--- src/rtl/exe_divider.sv ---
// Iterative restoring divider (DIV/DIVU) for the execute stage: one quotient bit per
// cycle, operands in and quotient/remainder out over valid/ready handshakes.
module exe_divider #(
  parameter int WIDTH = 32
) (
  input  logic             clk,
  input  logic             resetn,
  input  logic             div_valid,
  output logic             div_ready,
  input  logic             div_signed,
  input  logic [WIDTH-1:0] div_x,
  input  logic [WIDTH-1:0] div_y,
  input  logic             cancel,
  output logic             res_valid,
  input  logic             res_ready,
  output logic [WIDTH-1:0] quotient,
  output logic [WIDTH-1:0] remainder,
  output logic             busy,
  output logic [1:0]       dbg_state
);

  // Handshakes: a transfer happens on any rising edge where valid & ready are both high;
  // the producer holds its data stable until then, and ready never depends on valid.

  localparam int CW = $clog2(WIDTH + 1);

  typedef enum logic [1:0] {
    IDLE = 2'd0,
    CALC = 2'd1,
    DONE = 2'd2
  } state_t;

  state_t           state_q, state_d;
  logic [WIDTH-1:0] x_q, x_d;
  logic [WIDTH-1:0] y_q, y_d;
  logic [WIDTH-1:0] q_q, q_d;
  logic [WIDTH-1:0] r_q, r_d;
  logic [WIDTH-1:0] quot_q, quot_d;
  logic [WIDTH-1:0] rem_q, rem_d;
  logic [CW-1:0]    cnt_q, cnt_d;
  logic             qneg_q, qneg_d;
  logic             rneg_q, rneg_d;
  logic [WIDTH:0]   r_shift;

  always_comb begin
    state_d = state_q;
    x_d     = x_q;
    y_d     = y_q;
    q_d     = q_q;
    r_d     = r_q;
    quot_d  = quot_q;
    rem_d   = rem_q;
    cnt_d   = cnt_q;
    qneg_d  = qneg_q;
    rneg_d  = rneg_q;
    r_shift = {r_q, x_q[WIDTH-1]};

    case (state_q)
      IDLE: begin
        if (div_valid && !cancel) begin
          x_d    = (div_signed && div_x[WIDTH-1]) ? -div_x : div_x;
          y_d    = (div_signed && div_y[WIDTH-1]) ? -div_y : div_y;
          // A zero divisor must leave the all-ones quotient uncorrected.
          qneg_d = div_signed && (div_x[WIDTH-1] ^ div_y[WIDTH-1]) && (|div_y);
          rneg_d = div_signed && div_x[WIDTH-1];
          q_d    = '0;
          r_d    = '0;
          cnt_d  = '0;
          state_d = CALC;
        end
      end
      CALC: begin
        if (cnt_q == CW'(WIDTH)) begin
          quot_d  = qneg_q ? -q_q : q_q;
          rem_d   = rneg_q ? -r_q : r_q;
          state_d = DONE;
        end else begin
          x_d = {x_q[WIDTH-2:0], 1'b0};
          if (r_shift >= {1'b0, y_q}) begin
            r_d = WIDTH'(r_shift - {1'b0, y_q});
            q_d = {q_q[WIDTH-2:0], 1'b1};
          end else begin
            r_d = r_shift[WIDTH-1:0];
            q_d = {q_q[WIDTH-2:0], 1'b0};
          end
          cnt_d = cnt_q + CW'(1);
        end
      end
      DONE: begin
        if (res_ready) state_d = IDLE;
      end
      default: state_d = IDLE;
    endcase

    if (cancel) state_d = IDLE;
  end

  always_ff @(posedge clk) begin
    if (!resetn) begin
      state_q <= IDLE;
      x_q     <= '0;
      y_q     <= '0;
      q_q     <= '0;
      r_q     <= '0;
      quot_q  <= '0;
      rem_q   <= '0;
      cnt_q   <= '0;
      qneg_q  <= 1'b0;
      rneg_q  <= 1'b0;
    end else begin
      state_q <= state_d;
      x_q     <= x_d;
      y_q     <= y_d;
      q_q     <= q_d;
      r_q     <= r_d;
      quot_q  <= quot_d;
      rem_q   <= rem_d;
      cnt_q   <= cnt_d;
      qneg_q  <= qneg_d;
      rneg_q  <= rneg_d;
    end
  end

  assign div_ready = (state_q == IDLE) && resetn;
  assign res_valid = (state_q == DONE);
  assign busy      = (state_q == CALC) || (state_q == DONE);
  assign quotient  = quot_q;
  assign remainder = rem_q;
  assign dbg_state = state_q;

endmodule

--- config.mk ---
export PLATFORM = asap7
export DESIGN_NAME = exe_divider
export DESIGN_NICKNAME = d
export VERILOG_FILES = /design/src/rtl/exe_divider.sv
export SDC_FILE = /design/constraint.sdc
export NUM_CORES = 1
export LEC_CHECK = 0
export BUFFER_PORTS_ARGS = -buffer_cell BUFx2_ASAP7_75t_R
export CAP_MARGIN = 20
export CORE_ASPECT_RATIO = 1.4
export CORE_UTILIZATION = 55
export CORNER = BC
export CTS_CLUSTER_DIAMETER = 30
export CTS_CLUSTER_SIZE = 10
export DETAILED_ROUTE_END_ITERATION = 8
export PLACE_DENSITY = 0.78
export SLEW_MARGIN = 10
export SYNTH_ARGS = -nofsm -noshare
export SYNTH_HDL_FRONTEND = slang
export SYNTH_SLANG_ARGS = --single-unit
--- constraint.sdc ---
# times in ps, capacitances in fF
create_clock -name clk -period 300 [get_ports clk]
set_clock_uncertainty 15 [all_clocks]
set_input_delay 45 -clock clk [delete_from_list [all_inputs] [get_ports clk]]
set_output_delay 45 -clock clk [all_outputs]
set_load 5 [all_outputs]
==> impl_metrics.yaml, run 1 <==
route:
  drtPass1Iterations: 4
  drcViolationCount: 0
  wire_length_per_cell_um: 2.17
  drt-initial-drc-count: 353
  avgViaCountPerCell: 7.55
  vias: 16600
  drt_wl_total_um: 4780
  antenna_left: 0
timing:
  worst_max_slew_pin_slew_ps: 125
  final.hold.worst_slack_ps: 2.79
  setup_viol: 12
  setup_repair_after_global_routing_missed_its_margin: "true"
  slew_viol_final: 0
  period_share_pct: 101
  layout_setup_ws_ps: -3.81
  fmax_mhz: 3290
  worst_slew_margin_rel_pct: 60.8
  hold_viol: 0
  post-route-min-period_ps: 304
synthesis:
  synth_area_leader_cell: "DFFHQNx1_ASAP7_75t_R"
  post_synth.cell_area_avg_sq_um: 0.123
  post_synthesis_cell_area_sq_um: 210
  yosys_warnings: 1
  synth_largest_type_area_fraction_pct: 28.1
  synth.net_count: 1773
  postSynth.asyncResetShare_pct: 0
  post_synth_num_cell_types: 45
  largest_cells_by_area_after_synthesis: "DFFHQNx1_ASAP7_75t_R (28%), XNOR2x2_ASAP7_75t_R (8.0%), OA211x2_ASAP7_75t_R (7.1%)"
  yosysSeqAreaShare_pct: 28.1
  post_syn_instances: 1702
  synth-main-ff-cell: "DFFHQNx1_ASAP7_75t_R"
  yosys_register_bits: 202
floorplanning:
  initial_utilization_pct: 55.5
  io-pin-count: 139
  row_count: 85
  chipWidth_um: 18.5
  floorplan.die_area_sq_um: 464
  core-area_sq_um: 378
  die_height_um: 25.1
pwr:
  power.density_cell_area_nw_per_um2: 11400
  power.ir.vdd_worst_mv: 8.82
  total_leakage_power_nw: 197
  swShare_pct: 26.0
  pwr-share-seq_pct: 38.0
  power_frac_clock_pct: 40.9
  p_int_mw: 2.10
  comb_power_share_pct: 21.1
  total_power_mw: 2.84
  total_switching_power_mw: 0.739
place:
  port_buffers: 138
  detailed_place_hpwl_um: 3630
  gpl.final_weighted_congestion: 0.597
cts:
  worst_setup_hold_path_clk_slew_ps: 9
  tritoncts: "built"
  clk_latency_worst_skew_pair_ps: 73
  max-clock-path-buffers: 3
  cts_root_buffer: "BUFx8_ASAP7_75t_R"
  cts_made_buffers: 24
  clock_tree.htree_level_count: 1
  clock_sink_count: 202
cells_and_area:
  design.final.nets: 2099
  antenna-diode-count: 0
  layout.filler_cells: 1959
  register_area_sq_um: 59.0
  multiInputGateArea_sq_um: 136
  synthToLayoutAreaGrowth_pct: 19.2
  drive_gt1_share_pct: 50.7
critical_path:
  crit_path_top_delay_cell: "DFFHQNx1_ASAP7_75t_R"
  reg2reg_to: "r_q[4]"
  critical-path-top-delay-family: "simple AND/OR/NAND/NOR gates"
  critical_path.reg2reg.startpoint: "r_q[27]"
  required_ps: 346
  endpoint_kind: "flip-flop"
  cp.buffers_inverters: 1
  worst_ep_arrival_time_ps: 350
  critPathMaxFanout: 15
  cpPeakStageDelay_ps: 43
  timing.setup.critical_path_class: "reg -> reg"
  critPathLaunchType: "flip-flop"
  worst-r2r-cell-count: 10
  worstPathCellList: "XNOR2x2, AND4x2, AND5x2, AND3x1, OR5x1, AOI221x1, OR2x2, BUFx6f, OR3x1, AO32x1"
  ff2ff_setup_slack_ps: -4
hold_path:
  hold_path_class: "in -> reg"
  timing.hold.worst.start: "div_y[28]"
  hold_path_end: "y_q[28]"
  min_path_cells: 3
outcome:
  failed_checks: "negative setup slack"
  status: "complete, but fails checks"
global_route:
  grt_pass1_vias: 15500
  grt_overflow_total: 0
  maximum_number_of_pins_on_one_net_before_global_route_repair: 65
  grt_first_pass_wirelength_um: 7580
  grt_util_all_layers_pct: 12.1
run:
  max-cap-violations: 0
==> cell usage in the layout, fill, tap and decap left out, drive strengths merged, types with 3 or more instances in the layout <==
master | netlist | layout
NAND2 | 89 | 89
NAND3 | 7 | 7
INV | 151 | 151
OR2 | 31 | 31
AND5 | 12 | 12
NOR2 | 67 | 67
OA21 | 126 | 126
AOI21 | 19 | 19
AO22 | 12 | 12
AND4 | 46 | 46
AO32 | 19 | 19
AOI211 | 14 | 14
XNOR2 | 106 | 106
OAI22 | 4 | 4
OR3 | 112 | 112
MAJ | 11 | 11
OA211 | 128 | 128
AND3 | 53 | 53
OAI21 | 29 | 29
OR4 | 19 | 19
NOR3 | 3 | 3
AO221 | 21 | 21
DFFHQN | 202 | 202
AO21 | 138 | 138
AOI22 | 4 | 4
XOR2 | 61 | 61
OR5 | 8 | 8
AND2 | 85 | 85
BUF | 118 | 448
==> power groups by stage <==
stage	clock [mW]	sequential (mW)	combinational [mW]
2_1_floorplan	0	1.11	0.435
3_3_place_gp	0	1.11	0.568
3_5_place_dp	0	1.11	0.573
4_1_cts	1.17	1.08	0.592
5_1_grt	1.20	1.08	0.618
6_report	1.16	1.08	0.599
==> state kept, by name (all words and copies together) (netlist names) <==
signal	count
rneg_q	1
x_q	32
y_q	32
r_q	32
dbg_state	2
quotient	32
qneg_q	1
q_q	32
cnt_q	6
remainder	32
==> what timing repair did <==
item,CTS,global route
setup buffers,10,11
endpoints found under the setup margin,18,32
hold buffers,41,1
pin swaps,16,22
hold endpoints to repair,28,1
resized for setup,8,4
gates cloned,2,0
==> cells in the mapped netlist, types with 12 or more instances <==
library cell / count
DFFHQNx1_ASAP7_75t_R: 202
INVx1_ASAP7_75t_R: 150
AO21x1_ASAP7_75t_R: 138
OA211x2_ASAP7_75t_R: 128
OA21x2_ASAP7_75t_R: 126
OR3x1_ASAP7_75t_R: 111
XNOR2x2_ASAP7_75t_R: 105
BUFx2_ASAP7_75t_R: 100
NAND2x1_ASAP7_75t_R: 89
AND2x2_ASAP7_75t_R: 85
NOR2x1_ASAP7_75t_R: 66
XOR2x2_ASAP7_75t_R: 60
AND3x1_ASAP7_75t_R: 53
AND4x1_ASAP7_75t_R: 45
OR2x2_ASAP7_75t_R: 31
OAI21x1_ASAP7_75t_R: 29
AO221x1_ASAP7_75t_R: 21
AO32x1_ASAP7_75t_R: 19
AOI21x1_ASAP7_75t_R: 19
OR4x1_ASAP7_75t_R: 18
AOI211x1_ASAP7_75t_R: 14
AO22x1_ASAP7_75t_R: 12
==> per-layer routing <==
metal | global-route usage [%] | routed length (um) | vias to the layer above
M1 | - | - | 6634
M2 | 26.9 | 1670 | 9002
M3 | 27.0 | 2500 | 891
M4 | 2.36 | 501 | 117
M5 | 2.10 | 108 | 0
M6 | 0 | 0 | 0
M7 | 0 | 0 | -
==> worst max-delay path by stage <==
stage / start / endpoint / slack (ps) / depth (start not counted)
finish: r_q[27] / r_q[4] / -4 / 10
detailed placement: y_q[0] / r_q[20] / -8 / 12
global route: r_q[8] / r_q[29] / -8 / 10
CTS: x_q[31] / r_q[20] / -4 / 11
global placement: y_q[0] / r_q[20] / -6 / 12
floorplan: r_q[9] / r_q[29] / -6 / 11
==> per-stage QoR <==
stage,util [%],setup TNS (ps),instances,worst slack [ps],cell area [sq um]
floorplan,-,-78.3,1702,-6.10,211
global placement,62.4,-52.9,2107,-6.47,236
detailed placement,62.4,-110,2107,-7.63,236
CTS,65.8,-7.00,2192,-4.17,249
global route,66.1,-78.4,2204,-8.33,250
finish,66.1,-21.8,2204,-3.81,250
==> final cells by class <==
class	instances	share of cell area, %
Clock buffer	30	3.08
Clock inverter	2	0.280
Inverter	151	2.68
Multi-Input combinational cell	1231	54.4
Sequential cell	202	23.6
Tap cell	170	1.98
Timing Repair Buffer	418	13.9
==> worst register-to-register path: cells and delay by family, from the launching register on <==
| kind | cells | stage delay [ps] |
|---|---|---|
| compound gates | 2 | 38 |
| xor+xnor | 1 | 26 |
| buf+inv | 1 | 20 |
| flops | 1 | 43 |
| simple gates | 6 | 154 |
==> cell families after synthesis <==
logic type               Yosys count  synth area share (%)
AO/OA/AOI/OAI                    520                  27.3
XOR/XNOR                         167                  12.8
adder cells (fa/ha/maj)           12                 0.786
buffers and inverters            269                  7.57
flip-flops                       202                  28.1
AND/OR/NAND/NOR                  532                  23.5
No activity file was read; power rests on OpenSTA's default activity.
==> run 2, diff against run 1 <==
==> constraint.sdc (replaced) <==
# times in ps, capacitances in fF
create_clock -name clk -period 300 [get_ports clk]
set_clock_uncertainty 15 [all_clocks]
set_input_delay 90 -clock clk [delete_from_list [all_inputs] [get_ports clk]]
set_output_delay 90 -clock clk [all_outputs]
set_load 5 [all_outputs]
==> impl_metrics.yaml, run 2 (synthesis results as in run 1) <==
outcome:
  status: "complete, but fails checks"
  failed_checks: "negative setup slack"
hold_path:
  min_path_cells: 2
  hold_path_class: "in -> reg"
floorplanning:
  floorplan.die_area_sq_um: 464
  io-pin-count: 139
  core-area_sq_um: 378
  chipWidth_um: 18.5
  die_height_um: 25.1
  row_count: 85
  initial_utilization_pct: 55.5
pwr:
  total_switching_power_mw: 0.745
  power_frac_clock_pct: 40.8
  power.ir.vdd_worst_mv: 9.98
  comb_power_share_pct: 21.3
  swShare_pct: 26.0
  pwr-share-seq_pct: 37.8
  total_leakage_power_nw: 202
  power.density_cell_area_nw_per_um2: 11300
  p_int_mw: 2.11
timing:
  hold_viol: 0
  setup_repair_after_global_routing_missed_its_margin: "true"
  period_share_pct: 105
  worst_max_slew_pin_slew_ps: 207
  layout_setup_ws_ps: -14.4
  worst_slew_margin_rel_pct: 35.3
  fmax_mhz: 3180
  setup_viol: 33
  slew_viol_final: 0
  post-route-min-period_ps: 314
critical_path:
  ff2ff_setup_slack_ps: -14
  required_ps: 345
  cpPeakStageDelay_ps: 49
  endpoint: "r_q[10]"
  crit_path_start: "r_q[17]"
  worstPathCellList: "XNOR2x2, AND4x1, AND4x2, AND3x1, OR5x1, AOI221x1, BUFx3, NOR2x2, BUFx6f, BUFx6f, AND3x1, OR3x1"
  timing.setup.critical_path_class: "reg -> reg"
  crit_path_top_delay_cell: "DFFHQNx1_ASAP7_75t_R"
  worst-r2r-cell-count: 12
  endpoint_kind: "flip-flop"
  worst_ep_arrival_time_ps: 359
  critical_path.reg2reg.startpoint: "r_q[17]"
  critPathLaunchType: "flip-flop"
  reg2reg_to: "r_q[10]"
  critPathMaxFanout: 8
global_route:
  grt_first_pass_wirelength_um: 7590
  grt_util_all_layers_pct: 12.2
  grt_pass1_vias: 15500
  maximum_number_of_pins_on_one_net_before_global_route_repair: 101
  grt_overflow_total: 0
cells_and_area:
  layout.filler_cells: 1976
  antenna-diode-count: 0
  drive_gt1_share_pct: 50.8
  finish.utilization_pct: 66.8
  final_cells: 2215
  synthToLayoutAreaGrowth_pct: 20.5
  design.final.nets: 2109
  layout.cells.most_common: "BUFx3_ASAP7_75t_R"
  final_cell_mix: "BUFx3_ASAP7_75t_R (262), DFFHQNx1_ASAP7_75t_R (194), INVx1_ASAP7_75t_R (149)"
cts:
  clock_sink_count: 202
  tritoncts: "built"
  cts_made_buffers: 24
  holdBufCountCts: 0
  cts_root_buffer: "BUFx8_ASAP7_75t_R"
  worst_setup_hold_path_clk_slew_ps: 9
  clock_tree.htree_level_count: 1
  max-clock-path-buffers: 3
  clk_latency_worst_skew_pair_ps: 73
place:
  dpl.cell_count: 2155
  port_buffers: 138
  gpl.final_weighted_congestion: 0.588
  detailed_place_hpwl_um: 3600
route:
  drt-initial-drc-count: 413
  wire_length_per_cell_um: 2.19
  vias: 16800
  drcViolationCount: 0
  antenna_left: 0
  drt_wl_total_um: 4850
  avgViaCountPerCell: 7.61
  drtPass1Iterations: 4
run:
  max-cap-violations: 0
-- run 2: cell count changes in the layout (fill, tap and decap cells not counted), moves of 3 or more --
cell and change:
INVx2_ASAP7_75t_R -4, BUFx2_ASAP7_75t_R -43, BUFx3_ASAP7_75t_R +42, BUFx12f_ASAP7_75t_R +3, INVx1_ASAP7_75t_R +4, BUFx6f_ASAP7_75t_R +8
-- run 2: final cells by class --
type,count,area [sq um],area share (%)
repair buffers,428,37.4,14.8
flip-flops and latches,202,59.0,23.4
clock inverters,2,0.700,0.277
multi-input cells,1231,136,53.9
clock buffers,31,7.77,3.08
inverters,151,6.63,2.63
well taps,170,4.96,1.96
-- run 2: per-stage QoR --
stage / setup TNS (ps) / hold WS, ps / area (sq um) / worst slack, ps / total power [mW]
floorplan: -601 / 23.2 / 211 / -50.5 / 1.54
global placement: -1126 / 24.8 / 240 / -51.9 / 1.69
detailed placement: -1257 / 24.9 / 240 / -52.8 / 1.69
CTS: -111 / 14.6 / 251 / -11.5 / 2.86
global route: -356 / 14.3 / 253 / -18.8 / 2.92
finish: -231 / 16.2 / 253 / -14.4 / 2.86
-- run 2: power groups by stage --
stage	Sequential [mW]	Combinational (mW)	Clock (mW)
6_report	1.08	0.610	1.17
3_3_place_gp	1.11	0.581	0
5_1_grt	1.08	0.630	1.21
2_1_floorplan	1.11	0.435	0
3_5_place_dp	1.11	0.587	0
4_1_cts	1.08	0.599	1.17
-- run 2: repair_timing --
item / in CTS / in global routing
cloned: 2 / 2
resized for setup: 19 / 6
setup buffers: 15 / 10
pin swaps: 30 / 37
endpoints found under the setup margin: 35 / 36
-- run 2: worst min-delay path by stage --
| stage | to | from |
|---|---|---|
| 4_1_cts | dbg_state[1] | cancel |
| 6_report | dbg_state[1] | cancel |
| 3_3_place_gp | x_q[4] | x_q[4] |
| 5_1_grt | dbg_state[1] | cancel |
| 2_1_floorplan | x_q[4] | x_q[4] |
| 3_5_place_dp | x_q[4] | x_q[4] |
-- run 2: critical path, delay by kind of cell, from the launching register on --
kind                      cells  cell delay [ps]
AOI/OAI and AO/OA             1               17
xor gates and xnor gates      1               29
buffers and inverters         3               53
DFF                           1               49
and+or+nand+nor               7              137
-- run 2: routing by layer --
metal  vias to the layer above  wire length [um]  global-route usage [%]
M1                        6653                 -                       -
M2                        9066              1690                    26.9
M3                        1011              2540                    26.8
M4                         112               486                    2.11
M5                           4               132                    2.65
M6                           0                 0                       0
M7                           -                 0                       0
==> run 3, diff against run 2 <==
--- a/config.mk
+++ b/config.mk
@@ -10,3 +10,3 @@
 export CORE_ASPECT_RATIO = 1.4
-export CORE_UTILIZATION = 55
+export CORE_UTILIZATION = 42
 export CORNER = BC
@@ -15,3 +15,4 @@
 export DETAILED_ROUTE_END_ITERATION = 8
-export PLACE_DENSITY = 0.78
+export GPL_ROUTABILITY_DRIVEN = 0
+export PLACE_DENSITY = 0.63
 export SLEW_MARGIN = 10
==> constraint.sdc (replaced) <==
# times in ps, capacitances in fF
create_clock -name clk -period 300 [get_ports clk]
set_clock_uncertainty 15 [all_clocks]
set_input_delay 30 -clock clk [delete_from_list [all_inputs] [get_ports clk]]
set_output_delay 30 -clock clk [all_outputs]
set_load 5 [all_outputs]
==> impl_metrics.yaml, run 3 (synthesis results as in run 1) <==
route:
  vias: 17100
  drt-initial-drc-count: 341
  drt_wl_total_um: 5250
  antenna_left: 0
  avgViaCountPerCell: 7.41
  drcViolationCount: 0
  drtPass1Iterations: 4
  wire_length_per_cell_um: 2.27
hold_path:
  hold_path_class: "in -> reg"
  timing.hold.worst.start: "div_y[21]"
timing:
  setup_repair_after_global_routing_missed_its_margin: "true"
  period_share_pct: 104
  slew_viol_final: 0
  layout_setup_ws_ps: -12.2
  fmax_mhz: 3200
  final.hold.worst_slack_ps: 3.27
  worst_max_slew_pin_slew_ps: 133
  hold_viol: 0
  worst_slew_margin_rel_pct: 58.6
  setup_viol: 28
  post-route-min-period_ps: 312
  final.setup.tns_ps: -166
cts:
  clock_sink_count: 202
  tritoncts: "built"
  cts_root_buffer: "BUFx8_ASAP7_75t_R"
  clock_tree.htree_level_count: 1
  worst_setup_hold_path_clk_slew_ps: 11
  clk_latency_worst_skew_pair_ps: 74
  cts_made_buffers: 24
  max-clock-path-buffers: 3
floorplanning:
  die_height_um: 28.4
  chipWidth_um: 20.9
  io-pin-count: 139
  row_count: 97
  initial_utilization_pct: 42.5
  floorplan.die_area_sq_um: 594
  core-area_sq_um: 494
pwr:
  total_leakage_power_nw: 200
  comb_power_share_pct: 21.6
  power.density_cell_area_nw_per_um2: 11300
  power.ir.vdd_worst_mv: 5.82
  pwr-share-seq_pct: 37.3
  power_frac_clock_pct: 41.1
  total_switching_power_mw: 0.768
  p_int_mw: 2.12
  swShare_pct: 26.6
place:
  dpl.cell_count: 2111
  detailed_place_hpwl_um: 3930
  post-place-ws_ps: -9.70
  port_buffers: 138
global_route:
  grt_pass1_vias: 16000
  grt_overflow_total: 0
  grt_first_pass_wirelength_um: 8160
  grt_util_all_layers_pct: 10.6
  maximum_number_of_pins_on_one_net_before_global_route_repair: 59
cells_and_area:
  antenna-diode-count: 0
  design.final.nets: 2186
  layout.filler_cells: 2656
  drive_gt1_share_pct: 52.6
  multiInputGateArea_sq_um: 136
  register_area_sq_um: 59.0
  synthToLayoutAreaGrowth_pct: 22.4
  layout.cells.most_common: "BUFx2_ASAP7_75t_R"
  final_cell_mix: "BUFx2_ASAP7_75t_R (298), BUFx3_ASAP7_75t_R (197), DFFHQNx1_ASAP7_75t_R (195)"
  final_cells: 2314
  finish.utilization_pct: 52.0
outcome:
  failed_checks: "negative setup slack"
  status: "complete, but fails checks"
critical_path:
  crit_path_start: "r_q[28]"
  critPathLaunchType: "flip-flop"
  endpoint_kind: "flip-flop"
  required_ps: 347
  critPathMaxFanout: 11
  critical_path.reg2reg.startpoint: "r_q[28]"
  timing.setup.critical_path_class: "reg -> reg"
  worst_ep_arrival_time_ps: 359
run:
  max-cap-violations: 0
[run 3: changes by cell type in the layout (fill, tap and decap cells not counted), sizes merged]
cell,change
BUF,+75
[run 3: through the flow]
| step | instance area, sq um | power, mW |
|---|---|---|
| 3_5_place_dp | 235 | 1.67 |
| 3_3_place_gp | 235 | 1.67 |
| 4_1_cts | 256 | 2.90 |
| 5_1_grt | 257 | 2.96 |
| 6_report | 257 | 2.89 |
| 2_1_floorplan | 211 | 1.54 |
[run 3: path summary, 6_finish.rpt]
path / to / slack [ps] / depth (start not counted)
worst max register to register: r_q[20] / -12 / 11
worst min register to register: x_q[4] / 25 / 1
worst min-delay path: y_q[21] / 3 / 5
worst max-delay path: r_q[20] / -12 / 11
[run 3: layout make-up]
type / count / area share, %
tap: 194 / 2.20
multi-input combinational: 1231 / 53.0
sequential: 202 / 23.0
clock buffer: 29 / 2.97
timing repair buffer: 505 / 15.9
inverter: 151 / 2.60
clock inverter: 2 / 0.341
[run 3: what timing repair did]
| item | CTS | global route |
|---|---|---|
| endpoints found under the hold margin | 67 | 0 |
| cloned | 1 | 0 |
| setup buffers | 13 | 3 |
| hold buffers | 155 | 0 |
| endpoints found under the setup margin | 33 | 34 |
| pin swaps | 13 | 9 |
| resized for setup | 5 | 9 |
[run 3: power by group through the flow]
stage / Combinational [mW] / Clock, mW / Sequential, mW
after floorplan: 0.435 / 0 / 1.11
after global placement: 0.563 / 0 / 1.11
after detailed placement: 0.566 / 0 / 1.11
after CTS: 0.621 / 1.19 / 1.08
after global routing: 0.647 / 1.23 / 1.08
final: 0.625 / 1.19 / 1.08
[run 3: worst max-delay path, stage by stage (launching register included)]
cell                  delay, ps
DFFHQNx2_ASAP7_75t_R         44
XNOR2x2_ASAP7_75t_R          24
AND4x1_ASAP7_75t_R           28
AND5x1_ASAP7_75t_R           32
BUFx3_ASAP7_75t_R            15
NAND3x1_ASAP7_75t_R           9
AND4x1_ASAP7_75t_R           13
OR3x1_ASAP7_75t_R            24
OR2x2_ASAP7_75t_R            24
BUFx3_ASAP7_75t_R            23
OR3x1_ASAP7_75t_R            22
AO32x1_ASAP7_75t_R           23
[run 3: metal layers]
metal	vias up	part of all wire, %	wire length, um	global-route usage [%]
M7	-	0	0	0
M6	0	0	0	0
M5	2	2.2	116	1.99
M4	105	8.2	432	1.95
M3	790	52	2730	23.7
M2	9437	37	1970	23.2
M1	6805	-	-	-
